<file path="config.mk">
export PLATFORM = asap7
export DESIGN_NAME = pipe_hazard_ctrl
export DESIGN_NICKNAME = d
export VERILOG_FILES = /design/src/rtl/pipe_hazard_ctrl_pkg.sv /design/src/rtl/pipe_hazard_ctrl_md_busy_counter.sv /design/src/rtl/pipe_hazard_ctrl.sv
export SDC_FILE = /design/constraint.sdc
export NUM_CORES = 1
export LEC_CHECK = 0
export ABC_AREA = 1
export ABC_CLOCK_PERIOD_IN_PS = 810
export BUFFER_PORTS_ARGS = -buffer_cell BUFx2_ASAP7_75t_R
export CORE_ASPECT_RATIO = 0.5
export CORE_MARGIN = 1.2
export CORE_UTILIZATION = 45
export CORNER = WC
export DETAILED_ROUTE_END_ITERATION = 10
export GPL_ROUTABILITY_DRIVEN = 0
export PLACE_DENSITY = 0.95
export RECOVER_POWER = 25
export REMOVE_ABC_BUFFERS = 1
export SYNTH_ARGS = -nofsm -noshare
export SYNTH_HDL_FRONTEND = slang
export SYNTH_SLANG_ARGS = --single-unit
export TNS_END_PERCENT = 50
</file>
<file path="constraint.sdc">
# times in ps, capacitances in fF
create_clock -name clk -period 810 [get_ports clk]
set_clock_uncertainty 15 [all_clocks]
set_input_delay 81 -clock clk [delete_from_list [all_inputs] [get_ports clk]]
set_output_delay 81 -clock clk [all_outputs]
set_load 2 [all_outputs]
</file>
<file path="src/rtl/pipe_hazard_ctrl_pkg.sv">
// Shared types for the pipeline stall/flush sequencer: FSM states, PC-select codes
// and the register-match helper used by hazard detection.
package pipe_hazard_ctrl_pkg;

    localparam int WORD_W = 32;

    typedef enum logic {
        ST_RUN   = 1'b0,
        ST_FLUSH = 1'b1
    } ctrlState_t;

    typedef enum logic [1:0] {
        PCSEL_SEQ = 2'd0,
        PCSEL_EXC = 2'd1,
        PCSEL_EPC = 2'd2
    } pcSel_t;

    // Register 0 is hardwired to zero, so it can never create a dependency.
    function automatic logic regMatch(input logic [4:0] writer, input logic [4:0] reader);
        return (reader != 5'd0) && (writer == reader);
    endfunction

endpackage

</file>
<file path="src/rtl/pipe_hazard_ctrl_md_busy_counter.sv">
// HI/LO busy-time counter: loads a cycle count when a mult/div issues and counts down to zero.
module md_busy_counter #(
    parameter int CNT_W = 4
) (
    input  logic             clk,
    input  logic             reset,
    input  logic             start,
    input  logic [CNT_W-1:0] loadVal,
    output logic             busy
);

    logic [CNT_W-1:0] count;

    // A new issue always restarts the busy period, even if one is still running.
    always_ff @(posedge clk or negedge reset) begin
        if (!reset) begin
            count <= '0;
        end else if (start) begin
            count <= loadVal;
        end else if (count != '0) begin
            count <= count - 1'b1;
        end
    end

    assign busy = (count != '0);

endmodule

</file>
<file path="src/rtl/pipe_hazard_ctrl.sv">
// Stall/flush sequencer for the 5-stage pipeline: hazard stalls, MDU busy tracking and
// exception/ERET redirect. Optional perf counters are built with PIPE_HAZARD_CTRL_PERF_EN.
module pipe_hazard_ctrl
    import pipe_hazard_ctrl_pkg::*;
#(
    parameter int MULT_CYCLES = 5,
    parameter int DIV_CYCLES  = 10,
    parameter int CNT_W       = 4
) (
    input  logic              clk,
    input  logic              reset,
    input  logic [4:0]        RsD,
    input  logic [4:0]        RtD,
    input  logic              UseRsD,
    input  logic              UseRtD,
    input  logic              BranchD,
    input  logic              RegWriteE,
    input  logic              MemtoRegE,
    input  logic [4:0]        RegAddrE,
    input  logic              MemtoRegM,
    input  logic [4:0]        RegAddrM,
    input  logic              MdStartE,
    input  logic              MdIsDivE,
    input  logic              MdUseD,
    input  logic              ExcOccurM,
    input  logic              EretD,
    output logic              StallF,
    output logic              StallD,
    output logic              StallE,
    output logic              ClrD,
    output logic              ClrE,
    output logic              ClrM,
    output logic              ClrW,
    output logic [1:0]        PcSel,
    output logic              MdBusy,
    output logic [WORD_W-1:0] StallCnt,
    output logic [WORD_W-1:0] FlushCnt
);

    ctrlState_t       state;
    ctrlState_t       nextState;
    logic             loadUseHaz;
    logic             branchHaz;
    logic             mduHaz;
    logic             anyHaz;
    logic             mdStart;
    logic [CNT_W-1:0] mdLoadVal;

    assign loadUseHaz = MemtoRegE &
                        ((UseRsD & regMatch(RegAddrE, RsD)) | (UseRtD & regMatch(RegAddrE, RtD)));
    assign branchHaz  = BranchD &
                        ((RegWriteE & (regMatch(RegAddrE, RsD) | regMatch(RegAddrE, RtD))) |
                         (MemtoRegM & (regMatch(RegAddrM, RsD) | regMatch(RegAddrM, RtD))));
    assign mduHaz     = MdUseD & (MdBusy | MdStartE);
    assign anyHaz     = loadUseHaz | branchHaz | mduHaz;

    // An exception in M kills the mult/div sitting in E, so it must not occupy HI/LO.
    assign mdStart   = MdStartE & ~ExcOccurM;
    assign mdLoadVal = MdIsDivE ? CNT_W'(DIV_CYCLES) : CNT_W'(MULT_CYCLES);

    md_busy_counter #(
        .CNT_W(CNT_W)
    ) u_mdBusy (
        .clk    (clk),
        .reset  (reset),
        .start  (mdStart),
        .loadVal(mdLoadVal),
        .busy   (MdBusy)
    );

    assign StallE = 1'b0;
    assign ClrW   = 1'b0;

    always_ff @(posedge clk or negedge reset) begin
        if (!reset) begin
            state <= ST_RUN;
        end else begin
            state <= nextState;
        end
    end

    // Priority: exception > hazard stall > eret > normal; outputs forced low while in reset.
    always_comb begin
        nextState = state;
        StallF    = 1'b0;
        StallD    = 1'b0;
        ClrD      = 1'b0;
        ClrE      = 1'b0;
        ClrM      = 1'b0;
        PcSel     = PCSEL_SEQ;
        if (reset) begin
            if (ExcOccurM) begin
                ClrD      = 1'b1;
                ClrE      = 1'b1;
                ClrM      = 1'b1;
                PcSel     = PCSEL_EXC;
                nextState = ST_FLUSH;
            end else if (state == ST_FLUSH) begin
                ClrD      = 1'b1;
                nextState = ST_RUN;
            end else if (anyHaz) begin
                StallF = 1'b1;
                StallD = 1'b1;
                ClrE   = 1'b1;
            end else if (EretD) begin
                ClrD  = 1'b1;
                PcSel = PCSEL_EPC;
            end
        end
    end

`ifdef PIPE_HAZARD_CTRL_PERF_EN
    always_ff @(posedge clk or negedge reset) begin
        if (!reset) begin
            StallCnt <= '0;
            FlushCnt <= '0;
        end else begin
            if (StallD) begin
                StallCnt <= StallCnt + 1'b1;
            end
            if (PcSel != PCSEL_SEQ) begin
                FlushCnt <= FlushCnt + 1'b1;
            end
        end
    end
`else
    assign StallCnt = '0;
    assign FlushCnt = '0;
`endif

endmodule

</file>
* Word level (Yosys, flattened, before mapping) *
Cells that the tools add are included.

word-level totals
  bits in registers = 5
  output and inout bits = 74
  word-level logic and storage cells = 52

operators by class
  add/sub/neg operators = 1
  equal/unequal tests = 4
  mux-type cells = 21
  bitwise gates (word level) = 16
  reductions and logical operators = 8

operator list
  operator                                                            count
  5-bit == test                                                       4
  1-bit two-way mux                                                   13
  4-bit two-way mux                                                   3
  2-bit two-way mux                                                   5
  5-bit nonzero test                                                  2
  1-bit bitwise AND                                                   8
  1-bit OR                                                            7
  1-bit logical AND                                                   4
  4-bit nonzero test                                                  1
  4-bit by 1-bit subtractor with 4-bit output, second input constant  1
  2-bit nonzero test                                                  1
  1-bit inverter                                                      1

* Logic depth before layout (Yosys ltp) *
Gate-level depths: netlist of run 1.

  depth in word-level cells = 12
  mapped depth = 9
  depth with buffers taken out = 8

* Hierarchy *
A second synthesis of run 1 with hierarchy kept.

second synthesis, totals
  cell total of the unflattened synthesis = 171
  area, all modules = 17.992 µm²

by module, submodules not included
  module            instances  cells an instance  area each (µm²)
  pipe_hazard_ctrl  1          142                14.186
  md_busy_counter   1          29                 3.805

* Worst setup path before layout of run 1 *
OpenSTA, ideal clock, no wires.

  path kind = flip-flop to output port
  start point = register u_mdBusy.count[0]
  end point = output StallF
  data arrival time = 334.3 ps
  data required time = 714.0 ps
  setup slack = 379.7 ps
  cell stages (with the launch flop) = 8
  buffers on the path = 1
  cells stage by stage = DFFASRHQNx1 -> AND3x2 -> NAND2x2 -> OA21x2 -> AOI21x1 -> NAND2x1 -> AND3x2 -> BUFx2

between the ends
  cells in the longest elaborated chain, start to end = 8

ends and longest elaborated chain
  item                            RTL line                                text
  start, declared                 pipe_hazard_ctrl_md_busy_counter.sv:12  logic [CNT_W-1:0] count;
  start signal, assigned          pipe_hazard_ctrl_md_busy_counter.sv:19  count <= loadVal;
  start signal, assigned          pipe_hazard_ctrl_md_busy_counter.sv:21  count <= count - 1'b1;
  4-bit nonzero test              pipe_hazard_ctrl_md_busy_counter.sv:25  assign busy = (count != '0);
  named net MdBusy                pipe_hazard_ctrl.sv:35                  output logic MdBusy,
  1-bit OR                        pipe_hazard_ctrl.sv:54                  assign mduHaz = MdUseD & (MdBusy | MdStartE);
  1-bit bitwise AND               pipe_hazard_ctrl.sv:54
  1-bit OR                        pipe_hazard_ctrl.sv:55                  assign anyHaz = loadUseHaz | branchHaz | mduHaz;
  1-bit two-way mux (4 in a row)  n/a
  end, declared                   pipe_hazard_ctrl.sv:27                  output logic StallF,

The timed path passes the listed nets, and every way through them passes these cells.

* Worst setup path after layout of run 1 *
  start point = register u_mdBusy.count[0]
  end point = output ClrE

between the ends
  cells in the longest elaborated chain, start to end = 8

ends and longest elaborated chain
  item                RTL line                                text
  4-bit nonzero test  pipe_hazard_ctrl_md_busy_counter.sv:25
  1-bit OR            pipe_hazard_ctrl.sv:54
  1-bit bitwise AND   pipe_hazard_ctrl.sv:54
  1-bit OR            pipe_hazard_ctrl.sv:55
  1-bit two-way mux   pipe_hazard_ctrl.sv:101                 end else if (anyHaz) begin
  1-bit two-way mux   pipe_hazard_ctrl.sv:98                  end else if (state == ST_FLUSH) begin
  1-bit two-way mux   pipe_hazard_ctrl.sv:92                  if (ExcOccurM) begin
  1-bit two-way mux   pipe_hazard_ctrl.sv:91                  if (reset) begin
  end, declared       pipe_hazard_ctrl.sv:31                  output logic ClrE,

Every way passes these cells.

==> results of run 1 <==
==> kinds of logic after synthesis <==
family | synth area share
other cells | 0.005204
compound gates | 0.1162
xor+xnor | 0.1977
simple gates | 0.2454
flops | 0.1127
buf+inv | 0.3226
==> synthesized netlist by cell type <==
library cell  number
NOR2x2             2
OAI21x1            2
AO21x1             3
NAND3x1            5
DFFASRHQNx1        5
XNOR2x1            8
NAND2x1            6
AND3x1             2
NAND2x2            4
NOR3x1             2
AND3x2             2
AND2x2             3
NOR2x1            11
OA211x2            1
BUFx2             69
AOI21x1            8
TIELOx1            1
AO21x2             1
INVx1              9
OA21x2             3
XOR2x2            12
TIEHIx1            1
==> cell type report <==
cell class | count | area [um2]
fill | 188 | 15.89
timing repair buffer | 40 | 2.916
tie | 71 | 3.106
multi-input combinational | 75 | 9.404
inverter | 9 | 0.3937
tap | 30 | 0.8748
clock buffer | 4 | 0.2916
sequential | 5 | 1.895
==> worst min-delay path by stage <==
| stage | from | slack (ps) | endpoint |
|---|---|---|---|
| 6_report | reset | 10 | u_mdBusy.count[3] |
| 5_1_grt | reset | 8 | u_mdBusy.count[1] |
| 4_1_cts | reset | 10 | u_mdBusy.count[3] |
| 3_5_place_dp | reset | 66 | u_mdBusy.count[3] |
| 3_3_place_gp | reset | 65 | u_mdBusy.count[1] |
| 2_1_floorplan | reset | 38 | state |
==> layer usage <==
layer / track usage / part of all wire / vias up / wire length [um]
M1: - / - / 436 / -
M2: 0.07310 / 0.22 / 520 / 76
M3: 0.09995 / 0.40 / 126 / 136
M4: 0.03506 / 0.13 / 79 / 43
M5: 0.07329 / 0.24 / 0 / 81
M6: 0 / 0 / 0 / 0
M7: 0 / 0 / - / 0
==> where the power goes <==
group	switching (mW)	leakage [nW]	internal, mW	total [mW]
clock network	0.00228	3.77	0.00384	0.00613
logic	0.0137	139	0.0113	0.0252
registers	0.00206	11.8	0.00850	0.0106
total	0.0181	154	0.0237	0.0419
==> registers in the layout, summed over array words and instances (netlist names) <==
name and count:
state 1, u_mdBusy.count 4
==> worst max-delay path: cells and delay by family, from the launching register on <==
family / cells / cell delay, ps
AOI/OAI and AO/OA: 3 / 107
and+or+nand+nor: 3 / 103
DFF: 1 / 101
buffers and inverters: 1 / 33
==> metrics by stage <==
step	cells	setup WS, ps	area (um2)	hold slack (ps)
finish	234	317.2	18.88	9.820
detailed placement	230	345.9	18.59	65.99
global route	234	302.3	18.88	7.595
floorplan	160	409.2	14.80	37.75
global placement	230	349.1	18.59	65.01
CTS	234	317.1	18.88	10.23
==> flow_metrics.env, run 1 <==
export IMPL_cts_buffers=3
export IMPL_maxCapViolCount=0
export IMPL_final_cell_mix="TIELOx1 (66), BUFx2 (44), XOR2x2 (12)"
export IMPL_grt_pass1_wl_um=511
export IMPL_hold_path_class="in -> async"
export IMPL_rows=15
export IMPL_yosysSeqAreaShare=0.1127
export IMPL_grt_max_degree=9
export IMPL_drive_above_1_share=0.3529
export IMPL_total_power_uw=41.86
export IMPL_slew_headroom=0.8058
export IMPL_rrSetupSlack_ps=507
export IMPL_synth_area_leader_cell="BUFx2"
export IMPL_h_tree_depth=1
export IMPL_r2r_start="u_mdBusy.count[0]"
export IMPL_grt_pass1_vias=1312
export IMPL_fin_setup_tns_ps=0
export IMPL_finalSetupViolations=0
export IMPL_postCtsSetupRepairBufs=0
export IMPL_critPathSlowestCell="DFFASRHQNx1"
export IMPL_final_util=0.5430
export IMPL_critPathRequiredTime_ps=714
export IMPL_numClockSinks=5
export IMPL_status="complete, no violations"
export IMPL_ys_ff_latch=5
export IMPL_first_pass_iters=4
export IMPL_core_area_um2=34.77
export IMPL_routed_wirelength_um=338
export IMPL_grt_usage=0.05503
export IMPL_synth_yosys_warnings=1
export IMPL_peakVddDrop_uv=509.2
export IMPL_cts_tree="done"
export IMPL_crit_chain="AND3x2 -> NAND2x2 -> OA21x2 -> AOI21x1 -> NAND2x1 -> AO21x2 -> BUFx2"
export IMPL_fin_nets=238
export IMPL_reg2reg_to="u_mdBusy.count[0]"
export IMPL_wl_per_cell_um=1.444
export IMPL_max_freq_mhz=2029
export IMPL_ctsResizeCount=0
export IMPL_worstSetupEndpoint="ClrE"
export IMPL_grt_ovfl_total=0
export IMPL_holdBufCountCts=0
export IMPL_drt_iter0_markers=5
export IMPL_crit_type="reg -> out"
export IMPL_arrival_ps=397
export IMPL_r2r_cells=4
export IMPL_fin_crit_ps=492.8
export IMPL_ant_nets=0
export IMPL_cts_path_max_buffers=2
export IMPL_route_detailed_drc=0
export IMPL_layout_commonest_cell="TIELOx1"
export IMPL_end_kind="output pin"
export IMPL_avgSynthCellArea_um2=0.1051
export IMPL_vias=1161
export IMPL_rsz0062_at_grt="false"
export IMPL_dieArea_um2=74.23
export IMPL_area_growth_pct=12.31
export IMPL_synthCells=160
export IMPL_synth_top_area_frac=0.2992
export IMPL_ys_top_cells_by_area="BUFx2 (30%), XOR2x2 (11%), DFFASRHQNx1 (11%)"
export IMPL_initial_core_util=0.4834
export IMPL_dp_hpwl_um=337
export IMPL_synth_cell_types=22
export IMPL_io_buffers=40
export IMPL_timing_hold_violations_final=0
export IMPL_clock_root_buffer="BUFx2"
export IMPL_leakage_nw=154.4
export IMPL_syn_area_um2=16.81
export IMPL_crit_start="u_mdBusy.count[0]"
export IMPL_worstSkewPairLatency_ps=52
export IMPL_dieWidth_um=11.04
export IMPL_period_share=0.6084
export IMPL_worst_pin_slew_ps=62.16
export IMPL_slew_viol_final=0
export IMPL_critPathMaxFanout=4
export IMPL_cts_reportedPaths_clkPinSlew_ps=19
export IMPL_die_h_um=6.722
export IMPL_power_density_nw_per_um2=2217
export IMPL_diodes=0
export IMPL_worstSetupStartpointType="flop"
export IMPL_slowest_delay_ps=101
export IMPL_io_pin_count=107
export IMPL_viasPerCell=4.962
No activity file was read; power rests on OpenSTA's default activity.
==> run 2, diff against run 1 <==
--- a/config.mk
+++ b/config.mk
@@ -6,15 +6,15 @@
 export NUM_CORES = 1
 export LEC_CHECK = 0
 export ABC_AREA = 1
-export ABC_CLOCK_PERIOD_IN_PS = 810
+export ABC_CLOCK_PERIOD_IN_PS = 400
 export BUFFER_PORTS_ARGS = -buffer_cell BUFx2_ASAP7_75t_R
 export CORE_ASPECT_RATIO = 0.5
 export CORE_MARGIN = 1.2
-export CORE_UTILIZATION = 45
+export CORE_UTILIZATION = 38
 export CORNER = WC
 export DETAILED_ROUTE_END_ITERATION = 10
 export GPL_ROUTABILITY_DRIVEN = 0
-export PLACE_DENSITY = 0.95
+export PLACE_DENSITY = 0.88
 export RECOVER_POWER = 25
 export REMOVE_ABC_BUFFERS = 1
 export SYNTH_ARGS = -nofsm -noshare
==> constraint.sdc (replaced) <==
# times in ps, capacitances in fF
create_clock -name clk -period 400 [get_ports clk]
set_clock_uncertainty 15 [all_clocks]
set_input_delay 40 -clock clk [delete_from_list [all_inputs] [get_ports clk]]
set_output_delay 40 -clock clk [all_outputs]
set_load 2 [all_outputs]
==> flow_metrics.env, run 2 (synthesis gave the netlist of run 1 again) <==
export IMPL_rsz0062_at_grt="true"
export IMPL_route_detailed_drc=0
export IMPL_drt_iter0_markers=8
export IMPL_first_pass_iters=4
export IMPL_fin_setup_tns_ps=-111.8
export IMPL_power_frac_comb=0.651
export IMPL_leakage_nw=168.1
export IMPL_fin_crit_ps=426.3
export IMPL_finalInstanceArea_um2=19.64
export IMPL_reg_top3="u_mdBusy.count (4), state (1)"
export IMPL_grt_ovfl_total=0
export IMPL_power_density_nw_per_um2=4761
export IMPL_switching_power_uw=39.51
export IMPL_timing_hold_violations_final=0
export IMPL_largest_reg_flops=4
export IMPL_maxCapViolCount=0
export IMPL_place_area_um2=18.79
export IMPL_end_kind="output pin"
export IMPL_violations="setup timing"
export IMPL_grt_max_degree=6
export IMPL_diodes=0
export IMPL_finalSetupViolations=5
export IMPL_crit_chain="AND3x2 -> NAND2x2 -> OA21x2 -> AOI21x1 -> NAND2x1 -> AO21x2 -> BUFx6f"
export IMPL_numClockSinks=5
export IMPL_die_h_um=7.103
export IMPL_fin_nets=246
export IMPL_viasPerCell=4.930
export IMPL_peakVddDrop_uv=1655
export IMPL_vias=1203
export IMPL_p_int_uw=53.81
export IMPL_p_sw_frac=0.4226
export IMPL_cts_reportedPaths_clkPinSlew_ps=20
export IMPL_grt_pass1_wl_um=548
export IMPL_max_freq_mhz=2346
export IMPL_critPathMaxFanout=2
export IMPL_fillers=246
export IMPL_drive_above_1_share=0.3774
export IMPL_routed_wirelength_um=368
export IMPL_wl_per_cell_um=1.508
export IMPL_hold_path_class="in -> async"
export IMPL_seqPwrFrac=0.215
export IMPL_io_buffers=40
export IMPL_slowest_delay_ps=90
export IMPL_cts_tree="done"
export IMPL_cts_buffers=3
export IMPL_layout_commonest_cell="TIELOx1"
export IMPL_cts_path_max_buffers=2
export IMPL_critPathSlowestCell="DFFASRHQNx1"
export IMPL_ant_nets=0
export IMPL_grt_usage=0.05218
export IMPL_slew_viol_final=0
export IMPL_clkPwrFrac=0.134
export IMPL_dp_hpwl_um=353.8
export IMPL_crit_type="reg -> out"
export IMPL_worstSkewPairLatency_ps=52
export IMPL_clock_root_buffer="BUFx2"
export IMPL_worstSetupStartpointType="flop"
export IMPL_arrival_ps=371
export IMPL_period_share=1.066
export IMPL_final_cell_mix="TIELOx1 (66), BUFx2 (48), XOR2x2 (12)"
export IMPL_critPathRequiredTime_ps=345
export IMPL_h_tree_depth=1
export IMPL_top_register="u_mdBusy.count"
export IMPL_grt_pass1_vias=1364
export IMPL_dp_slack_ps=18.08
export IMPL_area_growth_pct=16.82
export IMPL_dieArea_um2=83.86
export IMPL_slew_headroom=0.7967
export IMPL_worst_pin_slew_ps=65.07
export IMPL_core_area_um2=40.36
export IMPL_io_pin_count=107
export IMPL_fin_ws_ps=-26.32
export IMPL_status="finished, violations left"
export IMPL_rows=16
export IMPL_initial_core_util=0.4166
export IMPL_dieWidth_um=11.81
[run 2: cell types whose count changed in the layout (fill, tap and decap cells not counted), sizes merged]
cell  previous run  this run
BUF             44        52
[run 2: routing by layer]
metal  routed length [um]  global-route usage  vias to the layer above
M5                     73             0.06455                        0
M2                     84             0.06845                      532
M1                      -                   -                      451
M7                      0                   0                        -
M6                      0                   0                        0
M4                     53             0.02947                       83
M3                    156              0.1003                      137
[run 2: final timing paths]
path                                endpoint  slack, ps  cells past startpoint              start
min reg2reg                            state         97                      2              state
max                                     ClrE        -26                      7  u_mdBusy.count[1]
max in group asynchronous  u_mdBusy.count[1]        329                      3              reset
max reg2reg                u_mdBusy.count[2]         74                      6  u_mdBusy.count[1]
min in group clk           u_mdBusy.count[3]         32                      3           MdIsDivE
min                        u_mdBusy.count[2]         21                      3              reset
[run 2: layout make-up]
cell class	count	area [um2]	share of cell area
clock buffer	4	0.2916	0.01485
inverter	9	0.3937	0.02004
multi-input combinational	75	9.404	0.4788
sequential	5	1.895	0.09651
tap	32	0.9331	0.04751
tie	71	3.106	0.1581
timing repair buffer	48	3.616	0.1841
[run 2: stage by stage]
step	util	power (mW)	std cells	hold WS (ps)
3_3_place_gp	0.4657	0.07358	234	24.86
3_5_place_dp	0.4657	0.07482	234	25.94
6_report	0.4866	0.09349	244	20.51
5_1_grt	0.4866	0.09741	244	22.77
4_1_cts	0.4848	0.09145	243	21.65
2_1_floorplan	-	0.06021	160	-3.248
[run 2: timing repair]
action / CTS / global route
hold endpoints to repair: 5 / 0
hold buffers: 2 / 0
pin swaps: 5 / 2
gates cloned: 0 / 0
endpoints found under the setup margin: 5 / 5
resized for setup: 5 / 0
setup buffers: 3 / 1
[run 2: power groups by stage]
stage	logic (mW)	registers (mW)	clock network, mW
2_1_floorplan	0.0393	0.0209	0
3_3_place_gp	0.0531	0.0204	0
3_5_place_dp	0.0542	0.0206	0
4_1_cts	0.0588	0.0200	0.0126
5_1_grt	0.0639	0.0204	0.0131
6_report	0.0608	0.0201	0.0125
[run 2: critical path, delay by kind of cell, from the launching register on]
family                 cells  cell delay [ps]
AO/OA/AOI/OAI              3              107
flip-flops                 1               90
buffers and inverters      1               27
AND/OR/NAND/NOR            3               95
==> run 3, diff against run 2 <==
--- a/config.mk
+++ b/config.mk
@@ -16,7 +16,6 @@
 export GPL_ROUTABILITY_DRIVEN = 0
 export PLACE_DENSITY = 0.88
 export RECOVER_POWER = 25
-export REMOVE_ABC_BUFFERS = 1
 export SYNTH_ARGS = -nofsm -noshare
 export SYNTH_HDL_FRONTEND = slang
 export SYNTH_SLANG_ARGS = --single-unit
==> flow_metrics.env, run 3 (synthesis gave the netlist of run 1 again) <==
export IMPL_grt_pass1_wl_um=573
export IMPL_drt_iter0_markers=18
export IMPL_maxCapViolCount=0
export IMPL_finalInstanceArea_um2=19.71
export IMPL_period_share=1.065
export IMPL_initial_core_util=0.4166
export IMPL_fin_cells=245
export IMPL_rows=16
export IMPL_cts_tree="done"
export IMPL_route_detailed_drc=0
export IMPL_slew_headroom=0.8037
export IMPL_fin_crit_ps=426.0
export IMPL_fin_hold_ws_ps=20.40
export IMPL_critPathRequiredTime_ps=345
export IMPL_rsz0062_at_grt="true"
export IMPL_worstSetupEndpoint="ClrE"
export IMPL_routed_wirelength_um=367
export IMPL_crit_start="u_mdBusy.count[1]"
export IMPL_crit_type="reg -> out"
export IMPL_reg_top3="u_mdBusy.count (4), state (1)"
export IMPL_clock_root_buffer="BUFx2"
export IMPL_viasPerCell=4.922
export IMPL_grt_usage=0.05412
export IMPL_critPathMaxFanout=2
export IMPL_die_h_um=7.103
export IMPL_peakVddDrop_uv=1183
export IMPL_grt_pass1_vias=1376
export IMPL_path_buf_inv=1
export IMPL_fillers=233
export IMPL_r2r_cells=6
export IMPL_finalSetupViolations=5
export IMPL_fin_nets=247
export IMPL_place_area_um2=18.79
export IMPL_layout_commonest_cell="TIELOx1"
export IMPL_numClockSinks=5
export IMPL_worstSkewPairLatency_ps=53
export IMPL_first_pass_iters=4
export IMPL_fin_ws_ps=-26.03
export IMPL_dp_cells=234
export IMPL_area_growth_pct=17.26
export IMPL_dieWidth_um=11.81
export IMPL_dieArea_um2=83.86
export IMPL_io_pin_count=107
export IMPL_reg2reg_to="u_mdBusy.count[0]"
export IMPL_cts_reportedPaths_clkPinSlew_ps=20
export IMPL_arrival_ps=371
export IMPL_grt_max_degree=6
export IMPL_largest_reg_flops=4
export IMPL_hold_path_class="in -> async"
export IMPL_crit_chain="AND3x2 -> NAND2x2 -> OA21x2 -> AOI21x1 -> NAND2x1 -> AO21x2 -> BUFx6f"
export IMPL_cts_path_max_buffers=2
export IMPL_dr_wl_m4_um=51
export IMPL_core_area_um2=40.36
export IMPL_critPathTopFamily="compound AO/OA/AOI/OAI gates"
export IMPL_worstSetupStartpointType="flop"
export IMPL_h_tree_depth=1
export IMPL_status="finished, violations left"
export IMPL_violations="setup timing"
export IMPL_rrSetupSlack_ps=60
export IMPL_io_buffers=40
export IMPL_path_depth=7
export IMPL_grt_ovfl_total=0
export IMPL_final_cell_mix="TIELOx1 (66), BUFx2 (49), XOR2x2 (12)"
export IMPL_r2r_start="u_mdBusy.count[1]"
export IMPL_critPathSlowestCell="DFFASRHQNx1"
export IMPL_worst_pin_slew_ps=62.81
export IMPL_wl_m2_um=76
export IMPL_fin_setup_tns_ps=-109.4
export IMPL_max_freq_mhz=2347
export IMPL_leakage_nw=169.4
export IMPL_top_register="u_mdBusy.count"
export IMPL_dp_hpwl_um=349.7
export IMPL_cts_buffers=3
export IMPL_ant_nets=0
export IMPL_slew_viol_final=0
export IMPL_wl_per_cell_um=1.498
export IMPL_end_kind="output pin"
export IMPL_drive_above_1_share=0.3803
export IMPL_timing_hold_violations_final=0
export IMPL_power_density_nw_per_um2=4778
export IMPL_vias=1206
export IMPL_diodes=0
export IMPL_wl_m3_um=167
export IMPL_slowest_delay_ps=90
run 3: changes by cell type in the layout (fill, tap and decap cells not counted), sizes merged:
cell | previous run | this run
BUF | 52 | 53
run 3: final cells by class:
| cell class | instances | area (um2) | share of cell area |
|---|---|---|---|
| Inverter | 9 | 0.3937 | 0.01997 |
| Sequential cell | 5 | 1.895 | 0.09615 |
| Clock buffer | 4 | 0.2916 | 0.01479 |
| Timing Repair Buffer | 49 | 3.689 | 0.1871 |
| Tie cell | 71 | 3.106 | 0.1575 |
| Tap cell | 32 | 0.9331 | 0.04734 |
| Multi-Input combinational cell | 75 | 9.404 | 0.4771 |
run 3: per-layer routing:
layer,GRT usage,part of all wire,vias to the layer above
M2,0.07002,0.21,548
M7,0,0,-
M1,-,-,452
M5,0.06557,0.20,0
M3,0.1083,0.46,126
M4,0.02754,0.14,80
M6,0,0,0
run 3: worst register-to-register path, stage delays in order, from the launching register on:
cell	delay, ps
DFFASRHQNx1	90
AND3x2	56
NAND2x2	16
BUFx2	30
BUFx2	29
AO21x1	41
OA211x2	56
run 3: how the worst min path moves through the flow:
| stage | to | cells past startpoint | slack, ps |
|---|---|---|---|
| after floorplan | state | 0 | -3 |
| after global placement | state | 1 | 25 |
| after detailed placement | state | 1 | 26 |
| after CTS | u_mdBusy.count[2] | 3 | 20 |
| after global routing | u_mdBusy.count[2] | 3 | 24 |
| final | u_mdBusy.count[2] | 3 | 20 |
run 3: report_power, final:
part / switching, mW / internal [mW] / total (mW)
Sequential: 0.00291 / 0.0172 / 0.0201
Clock: 0.00488 / 0.00778 / 0.0127
Combinational: 0.0317 / 0.0295 / 0.0614
run 3: per-stage QoR:
step / util / setup WS (ps) / power, mW
final: 0.4884 / -26.03 / 0.09419
after global routing: 0.4884 / -39.66 / 0.09847
after CTS: 0.4848 / -24.83 / 0.09153
after detailed placement: 0.4657 / 19.17 / 0.07476
after global placement: 0.4657 / 22.99 / 0.07349
after floorplan: - / 10.67 / 0.07011
run 3: timing repair:
action / in CTS / in global routing
hold endpoints to repair: 5 / 0
setup endpoints to repair: 5 / 5
resized for setup: 5 / 0
hold buffers: 2 / 0
pin swaps: 5 / 2
setup buffers: 3 / 2
cloned: 0 / 0
